`src/rtl/mac_lane_feeder.sv`:
```
// MAC lane feeder: reads attribute/coefficient word pairs and streams them MSB-first as LANE_W lanes.
// Define FEEDER_PREFETCH_EN to overlap the next word's read with the current word's lanes.
module mac_lane_feeder #(
  parameter int ATTR_WIDTH      = 24,
  parameter int RAM2_DATA_WIDTH = 18,
  parameter int ADDR_WIDTH      = 8,
  parameter int LANE_W          = 8
) (
  input  logic                       clk,
  input  logic                       rst_n,
  input  logic                       start,
  input  logic [ADDR_WIDTH-1:0]      base_addr,
  input  logic [ADDR_WIDTH:0]        count,
  output logic                       busy,
  output logic                       done,
  output logic                       attr_rd_en,
  output logic [ADDR_WIDTH-1:0]      attr_addr,
  input  logic [ATTR_WIDTH-1:0]      attr_rdata,
  output logic                       coeff_rd_en,
  output logic [ADDR_WIDTH-1:0]      coeff_addr,
  input  logic [RAM2_DATA_WIDTH-1:0] coeff_rdata,
  output logic [LANE_W-1:0]          lane_a,
  output logic [LANE_W-1:0]          lane_b,
  output logic                       lane_valid,
  input  logic                       lane_ready,
  output logic                       lane_first,
  output logic                       lane_last,
  output logic                       vec_last
);

  localparam int MAXW   = (ATTR_WIDTH > RAM2_DATA_WIDTH) ? ATTR_WIDTH : RAM2_DATA_WIDTH;
  localparam int NLANES = (MAXW + LANE_W - 1) / LANE_W;
  localparam int PW     = NLANES * LANE_W;
  localparam int IW     = (NLANES > 2) ? $clog2(NLANES) : 1;
  localparam logic [IW-1:0] LAST_IDX = IW'(NLANES - 1);

  typedef enum logic [2:0] {IDLE, FETCH, WAIT, SHIFT, DONE} state_t;

  state_t                state, state_nx;
  logic [ADDR_WIDTH-1:0] addr_p0;
  logic [ADDR_WIDTH:0]   rem_p0;
  logic [IW-1:0]         idx_p1;
  logic [PW-1:0]         sh_a_p1, sh_b_p1;
  logic [PW-1:0]         ext_a, ext_b;
  logic                  hs, is_last, more, rd_any;
  logic [ADDR_WIDTH-1:0] rd_addr;

  // Zero-extend both words on the left to the full lane span.
  always_comb begin
    ext_a = '0;
    ext_a[ATTR_WIDTH-1:0] = attr_rdata;
    ext_b = '0;
    ext_b[RAM2_DATA_WIDTH-1:0] = coeff_rdata;
  end

  assign hs      = lane_valid & lane_ready;
  assign is_last = (idx_p1 == LAST_IDX);

`ifdef FEEDER_PREFETCH_EN
  logic          pf_rd, pf_pend_p1, pf_got_p1;
  logic [PW-1:0] stg_a_p2, stg_b_p2;

  assign pf_rd   = hs && (idx_p1 == '0) && (rem_p0 != '0);
  assign more    = pf_got_p1;
  assign rd_any  = (state == FETCH) | pf_rd;
  assign rd_addr = pf_rd ? addr_p0 + ADDR_WIDTH'(1) : addr_p0;

  // Staging: rdata lands the cycle after the prefetch strobe and is held until the word switch.
  always_ff @(posedge clk or negedge rst_n) begin
    if (!rst_n) begin
      pf_pend_p1 <= 1'b0;
      pf_got_p1  <= 1'b0;
      stg_a_p2   <= '0;
      stg_b_p2   <= '0;
    end else begin
      pf_pend_p1 <= pf_rd;
      if (pf_pend_p1) begin
        stg_a_p2 <= ext_a;
        stg_b_p2 <= ext_b;
      end
      if (pf_rd)
        pf_got_p1 <= 1'b1;
      else if (hs && is_last)
        pf_got_p1 <= 1'b0;
    end
  end
`else
  assign more    = (rem_p0 != '0);
  assign rd_any  = (state == FETCH);
  assign rd_addr = addr_p0;
`endif

  assign busy        = (state != IDLE);
  assign done        = (state == DONE);
  assign attr_rd_en  = rd_any;
  assign coeff_rd_en = rd_any;
  assign attr_addr   = rd_addr;
  assign coeff_addr  = rd_addr;
  assign lane_valid  = (state == SHIFT);
  assign lane_a      = sh_a_p1[PW-1 -: LANE_W];
  assign lane_b      = sh_b_p1[PW-1 -: LANE_W];
  assign lane_first  = lane_valid && (idx_p1 == '0);
  assign lane_last   = lane_valid && is_last;
  assign vec_last    = lane_last && !more;

  always_ff @(posedge clk or negedge rst_n) begin
    if (!rst_n) state <= IDLE;
    else        state <= state_nx;
  end

  always_comb begin
    state_nx = state;
    case (state)
      IDLE:  if (start) state_nx = (count != '0) ? FETCH : DONE;
      FETCH: state_nx = WAIT;
      WAIT:  state_nx = SHIFT;
      SHIFT: if (hs && is_last) begin
`ifdef FEEDER_PREFETCH_EN
               state_nx = more ? SHIFT : DONE;
`else
               state_nx = more ? FETCH : DONE;
`endif
             end
      DONE:  state_nx = IDLE;
      default: state_nx = IDLE;
    endcase
  end

  // p0: address/remaining bookkeeping; p1: lane shift registers.
  always_ff @(posedge clk or negedge rst_n) begin
    if (!rst_n) begin
      addr_p0 <= '0;
      rem_p0  <= '0;
      idx_p1  <= '0;
      sh_a_p1 <= '0;
      sh_b_p1 <= '0;
    end else begin
      case (state)
        IDLE: if (start && count != '0) begin
          addr_p0 <= base_addr;
          rem_p0  <= count - (ADDR_WIDTH+1)'(1);
        end
        WAIT: begin
          sh_a_p1 <= ext_a;
          sh_b_p1 <= ext_b;
          idx_p1  <= '0;
        end
        SHIFT: if (hs) begin
          if (!is_last) begin
            idx_p1  <= idx_p1 + IW'(1);
            sh_a_p1 <= sh_a_p1 << LANE_W;
            sh_b_p1 <= sh_b_p1 << LANE_W;
          end
`ifdef FEEDER_PREFETCH_EN
          else if (more) begin
            sh_a_p1 <= pf_pend_p1 ? ext_a : stg_a_p2;
            sh_b_p1 <= pf_pend_p1 ? ext_b : stg_b_p2;
            idx_p1  <= '0;
          end
`else
          else if (more) begin
            addr_p0 <= addr_p0 + ADDR_WIDTH'(1);
            rem_p0  <= rem_p0 - (ADDR_WIDTH+1)'(1);
          end
`endif
        end
        default: ;
      endcase
`ifdef FEEDER_PREFETCH_EN
      if (pf_rd) begin
        addr_p0 <= rd_addr;
        rem_p0  <= rem_p0 - (ADDR_WIDTH+1)'(1);
      end
`endif
    end
  end

endmodule

```
`config.mk`:
```
export PLATFORM = asap7
export DESIGN_NAME = mac_lane_feeder
export DESIGN_NICKNAME = d
export VERILOG_FILES = /design/src/rtl/mac_lane_feeder.sv
export SDC_FILE = /design/constraint.sdc
export NUM_CORES = 1
export LEC_CHECK = 0
export ABC_AREA = 1
export BUFFER_PORTS_ARGS = -buffer_cell BUFx3_ASAP7_75t_R
export CAP_MARGIN = 20
export CORE_MARGIN = 1
export CORE_UTILIZATION = 55
export CORNER = TC
export CTS_BUF_LIST = BUFx16f_ASAP7_75t_R
export DETAILED_ROUTE_END_ITERATION = 6
export PLACE_DENSITY_LB_ADDON = 0.08
export SETUP_SLACK_MARGIN = 20.0
export SLEW_MARGIN = 25
export SYNTH_ARGS = -nofsm -noshare
export SYNTH_HDL_FRONTEND = slang
export SYNTH_SLANG_ARGS = --single-unit
```
`constraint.sdc`:
```
# times in ps, capacitances in fF
create_clock -name clk -period 315 [get_ports clk]
set_input_delay 63 -clock clk [delete_from_list [all_inputs] [get_ports clk]]
set_output_delay 63 -clock clk [all_outputs]
set_load 2 [all_outputs]
```
Word-level counts from Yosys, hierarchy flattened
Index checks and enable logic that the tools add are counted.
- register bits: 70
- latch bits: 0
- memory bits (writable): 0
- ROM bits: 0
- output and inout bits: 40
- logic and storage cells: 63
- memories kept: 0
- add/sub/neg operators: 4
- multipliers: 0
- div/mod/pow operators: 0
- magnitude comparators: 0
- equal/unequal tests: 12
- shifts and indexed selects: 0
- multiplexer cells: 24
- bitwise gates (word level): 1
- reductions and logical operators: 16
- operators by type and width (cell ; number):
    24-bit two-way mux ; 4
    24-bit one-hot mux with 2 select lines ; 2
    9-bit two-way mux ; 4
    8-bit two-way mux ; 4
    9-bit one-hot mux with 2 select lines ; 1
    9-bit nonzero test ; 2
    9-bit by 1-bit subtractor with 9-bit output (second input constant) ; 2
    8-bit one-hot mux with 2 select lines ; 1
    3-bit two-way mux ; 4
    3-bit one-hot mux with 4 select lines ; 1
    8-bit by 1-bit adder with 8-bit output (second input constant) ; 1
    2-bit by 1-bit != test with 1-bit output (second input constant) ; 4
    3-bit by 2-bit equality test with 1-bit output (second input constant) ; 2
    2-bit != test (second input constant) ; 3
    1-bit logical AND ; 5
    5-bit AND reduction ; 1
    2-bit two-way mux ; 2
    2-bit one-hot mux with 2 select lines ; 1
    2-bit nonzero test ; 2
    3-bit by 1-bit equality test with 1-bit output (second input constant) ; 1
    3-bit equality test (second input constant) ; 1
    3-bit zero test ; 1
    3-bit AND reduction ; 1
    3-bit nonzero test ; 1
    other kinds (6) ; 6

Depth between registers and ports, before layout
Gate-level depths: netlist of run 1.
- word-level depth: 5
- gate-level depth with buffers: 10
- gate-level depth less buffers: 9

Worst setup path before layout of run 1
OpenSTA, ideal clock, no wires.
- path kind: register to register
- start point: register state[2]
- end point: register rem_p0[3]
- arrival time: 276.7 ps
- slack: 19.5 ps
- stages on the path, launching flop included: 10
- buffers on the path: 1
- path through: DFFASRHQNx1 INVx2 NOR2x2 NAND2x2 BUFx3 OAI21x1 NAND2x2 NOR2x1 XOR2x2 OA21x2
- word-level cells in the longest chain between the ends: 4
- elaborated cells between the ends (all ways): 10
- classes of those cells: eq/ne: 5; mux: 1; bitwise: 1; reduce/logical: 3
- RTL lines (item ; RTL line ; text):
    from (decl) ; 39 ; state_t state, state_nx;
    from (signal assigned) ; 108 ; else state <= state_nx;
    3-bit by 2-bit equality test with 1-bit output ; 99, 138 ;
    1-bit AND ; 56 ; assign hs = lane_valid & lane_ready;
    2-bit by 1-bit != test with 1-bit output (no line) ; -- ;
    5-bit AND reduction (no line) ; -- ;
    to (signal assigned) ; 141 ; rem_p0 <= count - (ADDR_WIDTH+1)'(1);
    to (signal assigned) ; 163 ; rem_p0 <= rem_p0 - (ADDR_WIDTH+1)'(1);
    to (decl) ; 41 ; logic [ADDR_WIDTH:0] rem_p0;
Several ways; a longest one is shown, not always the timed one.
A chain may end at the register's enable or synchronous reset.

Worst setup path after layout of run 1
- start point: register state[2]
- end point: register rem_p0[5]
The elaborated chain is that of the path after synthesis.

==> results of run 1 <==
-- power groups by stage --
| stage | Clock [mW] | Combinational [mW] | Sequential, mW |
|---|---|---|---|
| after floorplan | 0 | 0.855 | 0.487 |
| after global placement | 0 | 1.06 | 0.495 |
| after detailed placement | 0 | 1.07 | 0.496 |
| after CTS | 0.328 | 1.17 | 0.488 |
| after global routing | 0.337 | 1.28 | 0.496 |
| final | 0.327 | 1.22 | 0.489 |
-- worst paths after layout --
path,cells past startpoint,from,end
setup / recovery,11,state[2],rem_p0[5]
hold / removal,1,rst_n,rem_p0[6]
setup reg to reg,11,state[2],rem_p0[5]
hold reg to reg,1,attr_addr[5],attr_addr[5]
max in group asynchronous,2,rst_n,sh_a_p1[16]
min in group clk,2,attr_rdata[1],sh_a_p1[1]
-- final cells by class --
type                            instances  area (sq um)
Fill cell                             577          27.3
Inverter                               77          3.54
Multi-Input combinational cell        277          29.3
Sequential cell                        70          26.5
Clock inverter                          7         0.510
Clock buffer                            9          2.89
Timing Repair Buffer                  171          16.7
Tie cell                               70          3.06
Tap cell                               78          2.27
-- cells by family (layout without fill, tap and decap cells) --
logic type	Yosys count	in the layout	synth area share [%]
compound gates	135	135	23.1
other cells	1	70	0.0699
buf+inv	129	264	12.0
simple gates	133	133	20.1
flops	70	70	42.4
xor+xnor	9	9	2.31
-- routing by layer --
metal	track usage, %	vias up	share of wire, %
M1	-	1855	-
M2	22.6	2627	35
M3	20.5	271	51
M4	3.80	65	10
M5	3.04	2	3.9
M6	0	0	0
M7	0	-	0
-- state kept, by name, summed over array words and instances, names as in the netlist --
signal     cells
attr_addr      8
idx_p1         2
rem_p0         9
sh_a_p1       24
sh_b_p1       24
state          3
-- cell usage after synthesis --
library cell	instances
AOI21x1	11
OA211x2	16
BUFx3	3
INVx2	3
NAND2x2	2
AO21x1	47
AND3x1	9
INVx3	1
XOR2x2	9
OAI21x1	31
NOR3x1	4
AO32x1	17
BUFx6f	3
NOR2x1	39
AND2x2	14
NAND2x1	44
OR3x1	12
NOR2x2	3
BUFx2	45
DFFASRHQNx1	70
AO22x1	6
INVx1	73
BUFx4f	1
NAND3x1	5
OR4x1	1
OA21x2	3
AOI211x1	1
TIEHIx1	1
AO21x2	3
-- worst register-to-register path, stage delays in order (launching register included) --
cell and delay, ps:
DFFASRHQNx1 63, INVx2 18, NOR2x2 18, BUFx6f 22, NAND3x2 13, NOR2x1 16
BUFx3 21, AOI21x1 20, NAND2x2 20, BUFx6f 30, AND2x2 29, AOI21x1 11
-- through the flow --
stage | setup slack (ps) | cells | total power, mW | utilization (%) | hold WS [ps]
global route | 3.84 | 759 | 2.11 | 75.6 | 12.7
global placement | 15.3 | 711 | 1.55 | 68.3 | 61.6
finish | 12.5 | 759 | 2.04 | 75.6 | 14.3
detailed placement | 8.71 | 711 | 1.57 | 68.3 | 62.1
CTS | 12.3 | 750 | 1.98 | 73.8 | 38.6
floorplan | 22.5 | 546 | 1.34 | - | 41.8
-- what timing repair did --
item / in CTS / in global routing
setup buffers: 21 / 7
hold buffers: 0 / 0
cloned: 2 / 0
resized for setup: 13 / 17
pin swaps: 11 / 10
setup endpoints to repair: 17 / 38
==> summary.txt, run 1 <==
Clock tree
  – Clock-pin slew on the worst setup and hold paths: 11 ps
  – Clock H-tree levels: 3
  – Skew-Pair Late Insertion Delay: 48 ps
  – Maximum clock insertion buffer count: 2
  – CTS tree: built
  – Clock sinks: 70
  – TritonCTS Buffers: 9
  – Root buffer cell: BUFx16f

Final layout
  – Finished layout cell area: 84.7 sq um
  – Layout cell share with drive strength beyond 1: 37.4%
  – Commonest non-fill, non-tap cell in the layout: BUFx3
  – Nets: 739
  – Area growth syn-to-layout: 35.4%
  – Most frequent cells in the layout: 147 x BUFx3, 70 x INVx1, 70 x DFFASRHQNx1, 70 x TIEHIx1, 47 x AO21x1
  – Ant. Diodes: 0

Power and ir drop
  – Pwr dens: 24100 nW/um^2
  – Fraction of power consumed by the clock network: 16.0%
  – Maximum VDD drop: 11.6 mV
  – LEAKAGE: 65.3 nW
  – Switching Fraction: 39.5%
  – Internal: 1.23 mW
  – Sw Pwr: 0.805 mW
  – Gate power share: 60.0%
  – Sequential share of power: 24.0%

Hold path
  – Tightest Hold Check Type: primary input to async pin

STA
  – Final min period: 302 ps
  – Slew headroom: 80.6%
  – Final hold violation count: 0
  – TNS Setup: 0 ps
  – Fmax: 3310 MHz
  – Fin Clk Skew: 4.25 ps
  – RSZ-0062 raised after global routing: yes
  – Period utilisation layout: 96.0%
  – Slew @ Worst Pin: 62.0 ps
  – # setup viols final: 0
  – Max-slew violations: 0

Critical path
  – Crit-path leading delay family: simple AND/OR/NAND/NOR gates
  – Buffer and inverter count on the worst path: 4
  – Critical Path RT: 342 ps
  – Critical Path Max Stage Delay: 63 ps
  – Critical-path top delay cell: DFFASRHQNx1
  – Kind of critical path: flip-flop to flip-flop
  – Crit path capture type: flip-flop
  – CP Launch Type: flip-flop
  – Cells along the critical path: INVx2 -> NOR2x2 -> BUFx6f -> NAND3x2 -> NOR2x1 -> BUFx3 -> AOI21x1 -> NAND2x2 -> BUFx6f -> AND2x2 -> AOI21x1
  – Crit path DAT: 330 ps
  – R2R setup slack: 13 ps
  – Maximum fanout along the worst path: 8

Routing
  – DRT iter0 DRCs: 105
  – M3 WL: 671 microns
  – DR pass1 iterations: 3
  – WL M2: 468 microns
  – WL/cell: 1.75 microns
  – DRC Markers: 0
  – Routed wl M4: 133 microns
  – Routed Antenna Nets: 0
  – Via count normalized by instance count: 6.35
  – Total number of vias: 4820
  – Final WL: 1330 microns

Floorplanning
  – Starting density of the core: 55.9%
  – Core Region: 112 sq um
  – # IOs: 103
  – Cell Rows: 39
  – Die height: 12.7 microns
  – Die area: 160 sq um
  – Die Width: 12.7 microns

Yosys
  – Syn Area/Cell: 0.131 sq um
  – Mapped Area: 62.6 sq um
  – Synthesized instance count: 477
  – Largest area contributor in the netlist: DFFASRHQNx1
  – Synth top area cells: DFFASRHQNx1 42%, AO21x1 6.6%, NAND2x1 6.1%
  – Sequential share of the synthesized area: 42.4%
  – Area share of the largest cell type after synthesis: 42.4%
  – Register bit total from synthesis: 70
  – Synth cell types: 29
  – Synth warnings: 1

Job
  – Max-cap violations: 0

Global routing
  – All-layer global routing usage: 10.2%
  – Largest net degree at the start of global routing: 71
  – Vias in the first global route: 4557
  – First-pass GRT wire length: 2130 microns
  – Gr ovfl total: 0

Place
  – HPWL reported at the end of detailed placement: 951 microns
  – Final estimated routing congestion in global placement: 0.536
  – Placed instance area: 76.5 sq um
  – I/O Buffers: 102

Status
  – Outcome: finished, final reports clean
No activity file was read; power rests on OpenSTA's default activity.
==> run 2: changes to the inputs <==
==> constraint.sdc (replaced) <==
# times in ps, capacitances in fF
create_clock -name clk -period 315 [get_ports clk]
set_input_delay 47.25 -clock clk [delete_from_list [all_inputs] [get_ports clk]]
set_output_delay 47.25 -clock clk [all_outputs]
set_load 2 [all_outputs]
==> summary.txt, run 2 (synthesis gave the netlist of run 1 again) <==
Status
  – Outcome: finished, final reports clean

Routing
  – Total number of vias: 4684
  – DRC Markers: 0
  – Via count normalized by instance count: 6.30
  – WL/cell: 1.68 microns
  – DR pass1 iterations: 2
  – Final WL: 1250 microns
  – DRT iter0 DRCs: 68
  – Routed Antenna Nets: 0

Floorplanning
  – Die height: 12.7 microns
  – # IOs: 103
  – Starting density of the core: 55.9%
  – Die area: 160 sq um
  – Cell Rows: 39
  – Die Width: 12.7 microns
  – Core Region: 112 sq um

Final layout
  – Area growth syn-to-layout: 31.9%
  – Nets: 726
  – Most frequent cells in the layout: 141 x BUFx3, 73 x INVx1, 70 x DFFASRHQNx1, 70 x TIEHIx1, 47 x AO21x1
  – Largest registers: sh_a_p1 (24), sh_b_p1 (24), rem_p0 (9)
  – Commonest non-fill, non-tap cell in the layout: BUFx3
  – Ant. Diodes: 0
  – Layout cell share with drive strength beyond 1: 34.4%
  – Finished layout cell area: 82.6 sq um

STA
  – Period utilisation layout: 95.8%
  – Final min period: 302 ps
  – Final WS setup: 13.3 ps
  – Fmax: 3310 MHz
  – RSZ-0062 raised after global routing: yes
  – Slew @ Worst Pin: 102 ps
  – Worst hold slack: 6.73 ps
  – Slew headroom: 68.0%
  – # setup viols final: 0
  – Max-slew violations: 0
  – Final hold violation count: 0
  – Fin Clk Skew: 3.48 ps
  – TNS Setup: 0 ps

Clock tree
  – Root buffer cell: BUFx16f
  – Clock H-tree levels: 3
  – Maximum clock insertion buffer count: 2
  – Clock sinks: 70
  – CTS tree: built
  – Hold_buf cts: 0
  – Skew-Pair Late Insertion Delay: 47 ps
  – TritonCTS Buffers: 9
  – Clock-pin slew on the worst setup and hold paths: 11 ps

Critical path
  – Critical Path RT: 342 ps
  – Crit path DAT: 329 ps
  – Critical Path Max Stage Delay: 63 ps
  – WP depth: 9
  – Crit path capture type: flip-flop
  – Cells along the critical path: INVx2 -> NOR2x2 -> NAND2x2 -> AOI21x1 -> AOI211x1 -> NAND2x2 -> BUFx4f -> AND2x2 -> AOI21x1
  – Crit-path leading delay family: simple AND/OR/NAND/NOR gates
  – CP Launch Type: flip-flop
  – Kind of critical path: flip-flop to flip-flop
  – Critical-path top delay cell: DFFASRHQNx1
  – Maximum fanout along the worst path: 12
  – Path depth of the worst reg2reg path: 9
  – Buffer and inverter count on the worst path: 2

Global routing
  – Gr ovfl total: 0
  – First-pass GRT wire length: 2030 microns
  – All-layer global routing usage: 9.59%
  – Vias in the first global route: 4520
  – Largest net degree at the start of global routing: 71

Power and ir drop
  – LEAKAGE: 62.2 nW
  – Maximum VDD drop: 11.2 mV
  – Pwr dens: 23600 nW/um^2

Job
  – Max-cap violations: 0

Place
  – Placed instance area: 76.1 sq um
  – I/O Buffers: 102
  – Final estimated routing congestion in global placement: 0.536
  – HPWL reported at the end of detailed placement: 941 microns
  – Place WS: 8.78 ps

Hold path
  – Tightest Hold Check Type: primary input to async pin
## run 2: cell types whose count changed in the layout (fill, tap and decap cells not counted), moves of 3 or more
cell / before / now
BUFx6f: 17 / 10
BUFx3: 147 / 141
NOR2x1: 34 / 39
NOR2x2: 8 / 3
INVx1: 70 / 73
## run 2: per-layer routing
layer	part of all wire [%]	track usage [%]	vias up	routed length, microns
M2	35	20.7	2526	442
M6	0	0	0	0
M3	51	19.6	260	638
M5	5.0	4.21	2	62
M4	8.6	2.60	69	107
M1	-	-	1827	-
M7	0	0	-	0
## run 2: metrics by stage
| step | cells | utilization, % | power [mW] |
|---|---|---|---|
| detailed placement | 707 | 68.0 | 1.54 |
| finish | 744 | 73.7 | 1.95 |
| global placement | 707 | 68.0 | 1.53 |
| global route | 744 | 73.7 | 2.02 |
| CTS | 735 | 72.0 | 1.90 |
| floorplan | 546 | - | 1.34 |
## run 2: worst paths after layout
path	slack (ps)	end	from
min reg2reg	64	attr_addr[5]	attr_addr[5]
max reg2reg	13	rem_p0[6]	state[2]
min in group clk	24	sh_b_p1[7]	coeff_rdata[7]
min	7	rem_p0[3]	rst_n
max	13	rem_p0[6]	state[2]
max in group asynchronous	197	attr_addr[2]	rst_n
## run 2: repair_timing
item | in CTS | in global routing
gates resized for setup | 8 | 14
gates cloned | 1 | 1
setup endpoints to repair | 16 | 59
endpoints found under the hold margin | 0 | 0
pin swaps | 4 | 8
setup buffers | 13 | 6
## run 2: final cells by class
cell class / instances / area, sq um
Tap cell: 78 / 2.27
Tie cell: 70 / 3.06
Sequential cell: 70 / 26.5
Timing Repair Buffer: 158 / 15.3
Multi-Input combinational cell: 277 / 28.7
Fill cell: 630 / 29.4
Clock buffer: 9 / 2.89
Inverter: 77 / 3.50
Clock inverter: 5 / 0.262
## run 2: power by group
part           switching (mW)  internal (mW)
clock                   0.108          0.199
sequential             0.0749          0.415
combinational           0.575          0.575
total                   0.758           1.19
## run 2: worst reg2reg max path: stages (launching register included)
cell         delay [ps]
DFFASRHQNx1          63
INVx2                18
NOR2x2               17
NAND2x2              29
AOI21x1              26
AOI211x1             36
NAND2x2              22
BUFx4f               32
AND2x2               30
AOI21x1              12
